==> src/rtl/button_color_reader.sv <==
// button_color_reader: debounced push button stepping through LED color codes.
// Define LONG_PRESS_EN to advance on release and turn the LED off on a long hold.
module button_color_reader #(
  parameter int DEBOUNCE_CYCLES   = 240000,
  parameter int LONG_PRESS_CYCLES = 12000000
) (
  input  logic       hw_clk,
  input  logic       hw_rst_n,
  input  logic       btn_n,
  output logic [2:0] color_select,
  output logic       color_valid,
  output logic       btn_pressed,
  output logic       long_press
);
  localparam int DW = $clog2(DEBOUNCE_CYCLES) + 1;
  typedef enum logic [1:0] {IDLE, DB_PRESS, HELD, DB_RELEASE} state_t;
  state_t state_q, state_d;
  logic [1:0] sync_q;
  logic [DW-1:0] cnt_q, cnt_d;
  logic [2:0] color_q, color_d;
  logic valid_q, valid_d, pressed_q, pressed_d;
  logic s_press, press_entry, release_exit;
  // sync flops hold the inverted level so their reset value means released
  assign s_press = sync_q[1];
  assign press_entry = (state_q == DB_PRESS) && (state_d == HELD);
  assign release_exit = (state_q == DB_RELEASE) && (state_d == IDLE);
`ifdef LONG_PRESS_EN
  localparam int HW = $clog2(LONG_PRESS_CYCLES) + 1;
  logic [HW-1:0] hold_q, hold_d;
  logic lp_q, lp_d, adv;
  always_ff @(posedge hw_clk or negedge hw_rst_n)
    if (!hw_rst_n) begin
      hold_q <= '0;
      lp_q   <= 1'b0;
    end else begin
      hold_q <= hold_d;
      lp_q   <= lp_d;
    end
  always_comb
    hold_d = press_entry ? '0 :
             (state_q == HELD && hold_q != HW'(LONG_PRESS_CYCLES)) ? hold_q + HW'(1) : hold_q;
  assign long_press = lp_q;
`else
  assign long_press = 1'b0;
`endif
  always_ff @(posedge hw_clk or negedge hw_rst_n)
    if (!hw_rst_n) begin
      sync_q    <= 2'b00;
      state_q   <= IDLE;
      cnt_q     <= '0;
      color_q   <= 3'b110;
      valid_q   <= 1'b0;
      pressed_q <= 1'b0;
    end else begin
      sync_q    <= {sync_q[0], ~btn_n};
      state_q   <= state_d;
      cnt_q     <= cnt_d;
      color_q   <= color_d;
      valid_q   <= valid_d;
      pressed_q <= pressed_d;
    end
  always_comb begin
    state_d = state_q;
    cnt_d   = cnt_q;
    case (state_q)
      IDLE: if (s_press) begin
        state_d = DB_PRESS;
        cnt_d   = '0;
      end
      DB_PRESS: if (!s_press) state_d = IDLE;
        else if (cnt_q == DW'(DEBOUNCE_CYCLES - 1)) state_d = HELD;
        else cnt_d = cnt_q + DW'(1);
      HELD: if (!s_press) begin
        state_d = DB_RELEASE;
        cnt_d   = '0;
      end
      default: if (s_press) state_d = HELD;
        else if (cnt_q == DW'(DEBOUNCE_CYCLES - 1)) state_d = IDLE;
        else cnt_d = cnt_q + DW'(1);
    endcase
  end
  always_comb begin
    pressed_d = press_entry ? 1'b1 : release_exit ? 1'b0 : pressed_q;
`ifdef LONG_PRESS_EN
    lp_d    = (state_q == HELD) && (hold_q == HW'(LONG_PRESS_CYCLES - 1));
    adv     = release_exit && (hold_q < HW'(LONG_PRESS_CYCLES));
    color_d = lp_d ? 3'b110 : adv ? color_q + 3'd1 : color_q;
    valid_d = lp_d | adv;
`else
    color_d = press_entry ? color_q + 3'd1 : color_q;
    valid_d = press_entry;
`endif
  end
  assign color_select = color_q;
  assign color_valid  = valid_q;
  assign btn_pressed  = pressed_q;
endmodule

==> config.mk <==
export PLATFORM = ihp-sg13g2
export DESIGN_NAME = button_color_reader
export DESIGN_NICKNAME = d
export VERILOG_FILES = /design/src/rtl/button_color_reader.sv
export SDC_FILE = /design/constraint.sdc
export NUM_CORES = 1
export LEC_CHECK = 0
export ABC_AREA = 0
export ABC_CLOCK_PERIOD_IN_PS = 3300
export BUFFER_PORTS_ARGS = -buffer_cell sg13g2_buf_4
export CAP_MARGIN = 20
export CORE_MARGIN = 22
export CORE_UTILIZATION = 25
export CTS_CLUSTER_DIAMETER = 200
export DETAILED_ROUTE_END_ITERATION = 10
export GPL_ROUTABILITY_DRIVEN = 0
export PLACE_DENSITY = 0.48
export SETUP_SLACK_MARGIN = 0.5
export SKIP_LAST_GASP = 1
export SLEW_MARGIN = 30
export SYNTH_ARGS = -nofsm -noshare
export SYNTH_HDL_FRONTEND = slang
export SYNTH_SLANG_ARGS = --single-unit
export TNS_END_PERCENT = 1
==> constraint.sdc <==
create_clock -name hw_clk -period 3.3 [get_ports hw_clk]
set_input_delay 0.825 -clock hw_clk [delete_from_list [all_inputs] [get_ports hw_clk]]
set_output_delay 0.825 -clock hw_clk [all_outputs]
set_load 0.03 [all_outputs]
After elaboration in Yosys (flattened, before gate mapping)

Index checks and enable logic that the tools add are counted.

Div/mod/pow operators: 0
Bitwise gates (word level): 1
$add $sub $neg: 2
Shifts and indexed selects: 0
Multiply operators: 0
Eq/ne operators: 9
Reduce and logical (&&, ||, !) cells: 6
$lt $le $gt $ge: 0
Multiplexer cells: 15

Operator list:

| kind                  | count |
|---|---|
| $mux 19               | 5 |
| $pmux 19 s3           | 1 |
| $add 19x1->19 const B | 1 |
| $eq 19x18->1 const B  | 1 |
| $mux 2                | 6 |
| $eq 2x2->1 const B    | 3 |
| $ne 2x2->1 const B    | 3 |
| $pmux 2 s3            | 1 |
| $logic_not 2->1       | 2 |
| $reduce_and 4->1      | 1 |
| $add 3x1->3 const B   | 1 |
| $ne 3x1->1 const B    | 1 |
| $eq 2x1->1 const B    | 1 |
| $logic_and 1x1->1     | 2 |
| $mux 1                | 2 |
| $reduce_bool 2->1     | 1 |
| $not 1->1             | 1 |

Bits of input ports: 3
Flip-flop bits (word level): 28
ROM bits: 0
Word-level logic and storage cells: 39
Memory bits (writable): 0
Memories: 0
Output and inout port bits: 6
Latch bits: 0

Logic depth before layout (Yosys ltp)

Gate-level depths: netlist of the first run.

Depth after elaboration: 8
Mapped depth: 8
Gate-level depth less buffers: 6

Worst setup path after synthesis of the first run

Ideal clock, no wire load.

Path type: register to register
Start: register cnt_q[0]
End: register cnt_q[16]
Buffers on the path: 1
Stages on the path, launching flop included: 7
Data required time: 3181 ps
Arrival: 1097 ps
Path slack: 2084 ps
Period minus slack after synthesis: 1216 ps
Setup time: 119 ps
Cells stage by stage: dfrbpq_1 nand3_1 buf_4 nor4_2 nand4_1 a21o_1 a21o_1

Cells in the longest elaborated chain, start to end: 4
Elaborated cells between the ends (all ways): 6
Classes of those cells: add/sub (1); eq/ne (1); mux (4)

Ends and longest elaborated chain:

| item                                                 | RTL line | RTL |
|---|---|---|
| from (decl)                                          | 19       | `logic [DW-1:0] cnt_q, cnt_d;` |
| from (signal assigned)                               | 57       | `cnt_q <= cnt_d;` |
| $add 19x1->19 / $eq 19x18->1 (equally long branches) | n/a      |  |
| $mux 19 (*)                                          | 71, 78   |  |
| $mux 19, on equally long branches                    | 77, 70   |  |
| $pmux 19 s3 (*)                                      | 65       | `case (state_q)` |

Every way passes the cells marked *; elsewhere a longest branch is shown, timed or not. The select of a mux whose other input is x is not followed.
A chain may end at the register's enable or synchronous reset.

Worst setup path in the final report of the first run

Start: register cnt_q[0]
End: register cnt_q[6]

The elaborated chain is that of the path after synthesis.

==> results of run 1 <==
## placed cells by master, fill, tap and decap left out, drive strengths merged
cell	instances
nand2b	4
o21ai	22
xor2	2
dfrbpq	28
xnor2	3
nand3	12
a21oi	10
or3	1
and4	2
and2	4
and3	1
nand2	11
a21o	8
nand3b	2
nor2b	1
nand4	8
inv	7
tielo	1
nor4	4
a22oi	3
mux2	1
nor3	9
nor2	7
buf	22
## per-stage QoR
stage | hold slack (ps) | setup WS, ps | instance area (µm²)
global placement | 188 | 1750 | 2740
floorplan | 184 | 2080 | 2650
global route | 211 | 1670 | 2820
finish | 198 | 1780 | 2820
detailed placement | 186 | 1740 | 2740
CTS | 200 | 1780 | 2820
## cell families after synthesis
group	synth area share, %
other cells	0.274
simple gates	24.0
mux	0.684
flops	51.7
buf+inv	4.58
xor+xnor	2.74
compound gates	16.0
## how the worst min path moves through the flow
| stage | to | slack [ps] | cells after the start |
|---|---|---|---|
| after floorplan | sync_q[1] | 180 | 0 |
| after detailed placement | sync_q[1] | 190 | 0 |
| after CTS | sync_q[1] | 200 | 0 |
| after global placement | sync_q[1] | 190 | 0 |
| final | sync_q[1] | 200 | 0 |
| after global routing | sync_q[1] | 210 | 0 |
## per-layer routing
layer / share of wire (%) / track usage, %
Metal2: 48 / 6.00
Metal3: 50 / 5.25
Metal4: 1.4 / 0
Metal5: 0.65 / 0.0499
## power groups by stage
stage          registers [mW]  logic [mW]  clock network (mW)
2_1_floorplan           0.476      0.0152                   0
3_3_place_gp            0.478      0.0245                   0
3_5_place_dp            0.478      0.0245                   0
4_1_cts                 0.471      0.0246               0.127
5_1_grt                 0.471      0.0275               0.140
6_report                0.471      0.0241               0.125
## sequential cells by signal (all words and copies together), names as in the netlist
register	count
cnt_q	19
state_q	2
btn_pressed	1
color_select	3
sync_q	2
color_valid	1
## worst reg2reg max path: stages, from the launching register on
cell and delay, ps:
sg13g2_dfrbpq_1 250, sg13g2_nand3_1 290, sg13g2_or3_2 270, sg13g2_o21ai_1 160, sg13g2_buf_1 220, sg13g2_a21o_1 120, sg13g2_a21o_1 100
## cell type report
cell class	count	area [µm²]
fill	716	7670
sequential	28	1370
multi-input combinational	115	1150
timing repair buffer	17	174
clock buffer	5	72.6
inverter	7	38.1
tie	1	7.26
==> metrics.txt, run 1 <==
# TYPE chip_impl_metric gauge
chip_impl_metric{name="timing.critical_path.arrival",unit="ps"} 1600
chip_impl_info{name="critical_path.endpoint",value="cnt_q[6]"} 1
chip_impl_info{name="timing.critical_path.max_delay_family",value="simple AND/OR/NAND/NOR gates"} 1
chip_impl_metric{name="start_util",unit="%"} 25.3
chip_impl_metric{name="io_buffer_count",unit=""} 7
chip_impl_metric{name="slew_headroom",unit="%"} 85.3
chip_impl_metric{name="finalMaxSlewViolations",unit=""} 0
chip_impl_metric{name="timing.setup.tns",unit="ps"} 0
chip_impl_metric{name="synth.distinct_cells",unit=""} 28
chip_impl_metric{name="metal4RoutedLength",unit="µm"} 60
chip_impl_metric{name="clk-insertion-delay-late",unit="ps"} 190
chip_impl_metric{name="path_buf_inv",unit=""} 1
chip_impl_metric{name="remaining_drc_errors",unit=""} 0
chip_impl_metric{name="vdd.ir_drop.worst",unit="mV"} 1.10
chip_impl_metric{name="number_of_buffers_added_by_the_clock_tree_synthesis_step",unit=""} 5
chip_impl_info{name="cpMaxStageDelayCell",value="sg13g2_nand3_1"} 1
chip_impl_metric{name="drt-vias-per-instance",unit=""} 6.82
chip_impl_metric{name="post-cts-setup-buffer-count",unit=""} 0
chip_impl_metric{name="post-layout-total-power",unit="mW"} 0.620
chip_impl_info{name="dominant_cell_by_count_in_the_synthesized_netlist",value="sg13g2_dfrbpq_1"} 1
chip_impl_info{name="timing.rr.end",value="cnt_q[6]"} 1
chip_impl_metric{name="metal3_length",unit="mm"} 2.13
chip_impl_metric{name="final_antenna_diode_count",unit=""} 0
chip_impl_metric{name="number_of_global_route_vias_before_repair",unit=""} 1181
chip_impl_metric{name="synth_fp_nets",unit=""} 161
chip_impl_metric{name="synth_warnings",unit=""} 1
chip_impl_metric{name="vias",unit=""} 1180
chip_impl_metric{name="tightest_slew",unit="ps"} 370
chip_impl_metric{name="clock_power_share",unit="%"} 20.1
chip_impl_metric{name="post_route_cells_drive_above_1_share",unit="%"} 8.67
chip_impl_metric{name="clockBufferDepth",unit=""} 2
chip_impl_metric{name="post_cts.resized_instances",unit=""} 0
chip_impl_metric{name="cts_htree_levels",unit=""} 2
chip_impl_metric{name="grt_start_max_net_pins",unit=""} 9
chip_impl_metric{name="initialDrtViolationCount",unit=""} 50
chip_impl_metric{name="dpl.hpwl",unit="mm"} 3.16
chip_impl_metric{name="clock_sink_count",unit=""} 28
chip_impl_metric{name="finalClockSkew",unit="ps"} 3.37
chip_impl_metric{name="power.net_switching",unit="mW"} 0.0913
chip_impl_metric{name="die_area",unit="µm²"} 21600
chip_impl_metric{name="fp.dieW",unit="µm"} 147
chip_impl_info{name="hold_path.class",value="reg2reg"} 1
chip_impl_metric{name="core.rowCount",unit=""} 27
chip_impl_info{name="startpoint_of_the_most_critical_hold_path",value="sync_q[0]"} 1
chip_impl_metric{name="final_wirelength",unit="mm"} 4.29
chip_impl_info{name="ctsRootBufferMaster",value="sg13g2_buf_4"} 1
chip_impl_metric{name="antenna_found_initial",unit=""} 0
chip_impl_metric{name="synth_area_per_cell",unit="µm²"} 16.8
chip_impl_metric{name="power_density",unit="nW/µm²"} 220
chip_impl_metric{name="postSynthRegisterBits",unit=""} 28
chip_impl_metric{name="final_setup_vio_count",unit=""} 0
chip_impl_metric{name="synth_cells",unit=""} 158
chip_impl_metric{name="stdcell_count",unit=""} 173
chip_impl_metric{name="report.final.hold_viol_count",unit=""} 0
chip_impl_metric{name="boundaryPins",unit=""} 9
chip_impl_info{name="synth.largest_area_cell",value="sg13g2_dfrbpq_1"} 1
chip_impl_metric{name="detail_route.first_pass.iterations",unit=""} 4
chip_impl_metric{name="cell_area_synth",unit="µm²"} 2650
chip_impl_info{name="synth_top_cells_by_area",value="sg13g2_dfrbpq_1 52%, sg13g2_o21ai_1 7.5%, sg13g2_nand3_1 4.1%, sg13g2_a21o_1 3.8%, sg13g2_a21oi_1 3.4%"} 1
chip_impl_metric{name="netSwitchingFraction",unit="%"} 14.7
chip_impl_metric{name="power.sequential.fraction",unit="%"} 76.0
chip_impl_metric{name="drv.max_cap_violation_count",unit=""} 0
chip_impl_info{name="crit_start",value="cnt_q[0]"} 1
chip_impl_metric{name="grt_pass1_wl",unit="mm"} 6.94
chip_impl_metric{name="dpl.cell_count",unit=""} 168
chip_impl_metric{name="fp.coreArea",unit="µm²"} 10500
chip_impl_metric{name="intPower",unit="mW"} 0.529
chip_impl_info{name="outcome",value="complete, no violations"} 1
chip_impl_info{name="criticalPathCategory",value="reg2reg"} 1
chip_impl_metric{name="nNetsFinal",unit=""} 178
chip_impl_metric{name="synthToLayoutAreaGrowth",unit="%"} 6.16
chip_impl_metric{name="share_comb_of_total_power",unit="%"} 3.9
chip_impl_metric{name="max_fanout_violation_count",unit=""} 0
chip_impl_info{name="worstReg2RegStart",value="cnt_q[0]"} 1
chip_impl_metric{name="global_route.usage.total",unit="%"} 2.82
chip_impl_metric{name="post_detailed_route_count_of_antenna_violating_nets",unit=""} 0
chip_impl_metric{name="timing.reg2reg.setup_slack",unit="ps"} 1780
chip_impl_info{name="prevailing_post_synth_register_cell",value="sg13g2_dfrbpq_1"} 1
chip_impl_metric{name="power.leakage",unit="nW"} 488
chip_impl_metric{name="cts.reportedPaths.clkPinSlew",unit="ps"} 50
chip_impl_info{name="critPathLaunchType",value="flip-flop"} 1
chip_impl_metric{name="wl_metal2",unit="mm"} 2.07
chip_impl_metric{name="grt-ovfl-total",unit=""} 0
chip_impl_metric{name="cp_num_cells",unit=""} 6
chip_impl_metric{name="final_core_utilization",unit="%"} 26.9
chip_impl_metric{name="seq_area_frac_synth",unit="%"} 51.7
chip_impl_metric{name="maxClockFrequency",unit="GHz"} 0.658
chip_impl_info{name="cts_tree",value="built"} 1
chip_impl_metric{name="final_min_period_over_clock_period",unit="%"} 46.0
chip_impl_info{name="timing.critical_path.to_type",value="flip-flop"} 1
chip_impl_metric{name="holdBufCountCts",unit=""} 0
chip_impl_metric{name="n_tap_cell",unit=""} 0
chip_impl_info{name="critPathMostFrequentCell",value="sg13g2_a21o_1"} 1
chip_impl_metric{name="worst-endpoint-required",unit="ps"} 3380
chip_impl_info{name="synth.cells.most_frequent",value="28 x sg13g2_dfrbpq_1, 22 x sg13g2_o21ai_1, 12 x sg13g2_nand3_1"} 1
chip_impl_metric{name="dieHeight",unit="µm"} 147
chip_impl_metric{name="worst_path_max_fanout",unit=""} 8
chip_impl_metric{name="timing.reg2reg.worst_path_depth",unit=""} 6
chip_impl_metric{name="finalCriticalPeriod",unit="ps"} 1520
chip_impl_metric{name="crit_path_max_incr_delay",unit="ps"} 290
chip_impl_info{name="rsz0062_at_grt",value="no"} 1
chip_impl_metric{name="post_drt_wl_per_cell",unit="µm"} 24.8
chip_impl_info{name="crit_chain",value="nand3_1, or3_2, o21ai_1, buf_1, a21o_1, a21o_1"} 1
chip_impl_metric{name="synthDominantCellAreaShare",unit="%"} 51.7
Power figures use the tool's default switching activity.
==> run 2, diff against run 1 <==
ABC_CLOCK_PERIOD_IN_PS = 1500   (was 3300)
clock period = 1.5 ns   (was 3.3 ns; I/O delays follow)
==> metrics.txt, run 2 (synthesis results as in run 1) <==
# TYPE chip_impl_metric gauge
chip_impl_metric{name="final_setup_vio_count",unit=""} 0
chip_impl_metric{name="drt-vias-per-instance",unit=""} 6.21
chip_impl_metric{name="worst_path_max_fanout",unit=""} 5
chip_impl_metric{name="worst-endpoint-required",unit="ps"} 1600
chip_impl_metric{name="final_antenna_diode_count",unit=""} 0
chip_impl_metric{name="dpl.hpwl",unit="mm"} 3.43
chip_impl_metric{name="clockBufferDepth",unit=""} 2
chip_impl_metric{name="n_tap_cell",unit=""} 0
chip_impl_info{name="registers.top_by_ff_count",value="cnt_q"} 1
chip_impl_metric{name="wl_metal2",unit="mm"} 2.77
chip_impl_metric{name="dieHeight",unit="µm"} 147
chip_impl_metric{name="final_core_utilization",unit="%"} 30.2
chip_impl_info{name="critPathLaunchType",value="flip-flop"} 1
chip_impl_metric{name="cts.reportedPaths.clkPinSlew",unit="ps"} 50
chip_impl_metric{name="metal4RoutedLength",unit="µm"} 82
chip_impl_metric{name="post_detailed_route_count_of_antenna_violating_nets",unit=""} 0
chip_impl_info{name="layout.cells.most_common",value="sg13g2_buf_1"} 1
chip_impl_metric{name="remaining_drc_errors",unit=""} 0
chip_impl_info{name="timing.critical_path.to_type",value="flip-flop"} 1
chip_impl_metric{name="layout.cell_area.non_filler",unit="µm²"} 3170
chip_impl_metric{name="max_fanout_violation_count",unit=""} 0
chip_impl_metric{name="grt_pass1_wl",unit="mm"} 7.78
chip_impl_metric{name="number_of_buffers_added_by_the_clock_tree_synthesis_step",unit=""} 5
chip_impl_metric{name="power.leakage",unit="nW"} 467
chip_impl_metric{name="nNetsFinal",unit=""} 215
chip_impl_metric{name="vdd.ir_drop.worst",unit="mV"} 4.92
chip_impl_info{name="hold_path.class",value="reg2reg"} 1
chip_impl_metric{name="start_util",unit="%"} 25.3
chip_impl_metric{name="timing.setup.tns",unit="ps"} 0
chip_impl_metric{name="finalClockSkew",unit="ps"} 6.96
chip_impl_metric{name="finalCriticalPeriod",unit="ps"} 1240
chip_impl_metric{name="timing.critical_path.arrival",unit="ps"} 1330
chip_impl_metric{name="core.rowCount",unit=""} 27
chip_impl_metric{name="antenna_found_initial",unit=""} 0
chip_impl_metric{name="die_area",unit="µm²"} 21600
chip_impl_metric{name="post-route-worst-setup-slack",unit="ps"} 262
chip_impl_metric{name="timing.reg2reg.worst_path_depth",unit=""} 6
chip_impl_metric{name="dpl-instance-area",unit="µm²"} 2830
chip_impl_metric{name="fp.dieW",unit="µm"} 147
chip_impl_metric{name="finalMaxSlewViolations",unit=""} 0
chip_impl_metric{name="final_min_period_over_clock_period",unit="%"} 82.5
chip_impl_metric{name="power_density",unit="nW/µm²"} 448
chip_impl_metric{name="vias",unit=""} 1323
chip_impl_metric{name="global_route.usage.total",unit="%"} 3.24
chip_impl_info{name="ctsRootBufferMaster",value="sg13g2_buf_4"} 1
chip_impl_metric{name="grt_start_max_net_pins",unit=""} 9
chip_impl_metric{name="fp.coreArea",unit="µm²"} 10500
chip_impl_metric{name="tightest_slew",unit="ps"} 251
chip_impl_metric{name="post_drt_wl_per_cell",unit="µm"} 24.0
chip_impl_metric{name="clk-insertion-delay-late",unit="ps"} 200
chip_impl_metric{name="maxClockFrequency",unit="GHz"} 0.808
chip_impl_metric{name="initialDrtViolationCount",unit=""} 64
chip_impl_info{name="mostFrequentLayoutCells",value="40 x sg13g2_buf_1, 22 x sg13g2_o21ai_1, 17 x sg13g2_dfrbpq_1"} 1
chip_impl_info{name="criticalPathCategory",value="reg2reg"} 1
chip_impl_metric{name="clock_sink_count",unit=""} 28
chip_impl_info{name="outcome",value="complete, no violations"} 1
chip_impl_metric{name="cts_htree_levels",unit=""} 2
chip_impl_metric{name="boundaryPins",unit=""} 9
chip_impl_metric{name="slew_headroom",unit="%"} 90.0
chip_impl_metric{name="detailedPlace.worstSlack",unit="ps"} 92.4
chip_impl_metric{name="synthToLayoutAreaGrowth",unit="%"} 19.4
chip_impl_metric{name="grt-ovfl-total",unit=""} 0
chip_impl_metric{name="metal3_length",unit="mm"} 2.25
chip_impl_metric{name="timing.hold.worst_path_depth",unit=""} 0
chip_impl_metric{name="largest_register_ff_count",unit=""} 19
chip_impl_metric{name="drv.max_cap_violation_count",unit=""} 0
chip_impl_metric{name="final_wirelength",unit="mm"} 5.10
chip_impl_metric{name="post_route_cells_drive_above_1_share",unit="%"} 17.8
chip_impl_info{name="rsz0062_at_grt",value="yes"} 1
chip_impl_metric{name="layout.filler_cells",unit=""} 711
chip_impl_metric{name="io_buffer_count",unit=""} 7
chip_impl_info{name="cts_tree",value="built"} 1
chip_impl_metric{name="report.final.hold_viol_count",unit=""} 0
chip_impl_metric{name="number_of_global_route_vias_before_repair",unit=""} 1237
chip_impl_metric{name="detail_route.first_pass.iterations",unit=""} 4
## run 2: changes by cell type in the layout (fill, tap and decap cells not counted)
cell,delta
sg13g2_dfrbpq_2,+11
sg13g2_buf_4,+2
sg13g2_nand2_1,-1
sg13g2_nor3_2,+1
sg13g2_nor3_1,-1
sg13g2_buf_1,+30
sg13g2_dfrbpq_1,-11
sg13g2_buf_2,+8
sg13g2_nand2_2,+1
## run 2: timing repair
item,CTS,global route
endpoints found under the setup margin,26,26
resized for setup,14,5
hold endpoints to repair,0,0
setup buffers,10,15
pin swaps,6,10
hold buffers,0,0
## run 2: final cells by class
class                      instances  area (µm²)  share of cell area (%)
multi-input combinational        115        1160                    36.7
sequential                        28        1390                    44.0
clock buffer                       8        94.3                    2.98
timing repair buffer              54         472                    14.9
inverter                           7        38.1                    1.20
tie                                1        7.26                   0.229
## run 2: routing by layer
layer	up-vias	track usage (%)	part of all wire (%)
Metal5	-	0	0
Metal4	0	0	1.6
Metal3	18	5.30	44
Metal2	608	7.97	54
Metal1	697	-	-
## run 2: final timing paths
kind	from	to	slack (ps)
min	sync_q[0]	sync_q[1]	200
max reg2reg	cnt_q[9]	cnt_q[16]	260
min in group asynchronous	hw_rst_n	cnt_q[16]	370
max	cnt_q[9]	cnt_q[16]	260
min reg2reg	sync_q[0]	sync_q[1]	200
max in group asynchronous	hw_rst_n	cnt_q[5]	820
## run 2: worst max-delay path: stages, from the launching register on
cell and delay (ps):
sg13g2_dfrbpq_1 230, sg13g2_nand4_1 190, sg13g2_nor4_2 200, sg13g2_buf_2 140, sg13g2_nand4_1 130, sg13g2_a21o_1 140
sg13g2_a21o_1 110
## run 2: through the flow
step / hold slack (ps) / power [mW] / cells
after floorplan: 184 / 1.08 / 158
after global placement: 186 / 1.11 / 180
after detailed placement: 187 / 1.11 / 180
after CTS: 204 / 1.42 / 198
after global routing: 205 / 1.47 / 213
final: 201 / 1.42 / 213
## run 2: report_power, final
group | total, mW | internal, mW | switching, mW
clock | 0.309 | 0.146 | 0.163
combinational | 0.0763 | 0.0282 | 0.0481
sequential | 1.03 | 1.03 | 0.00698
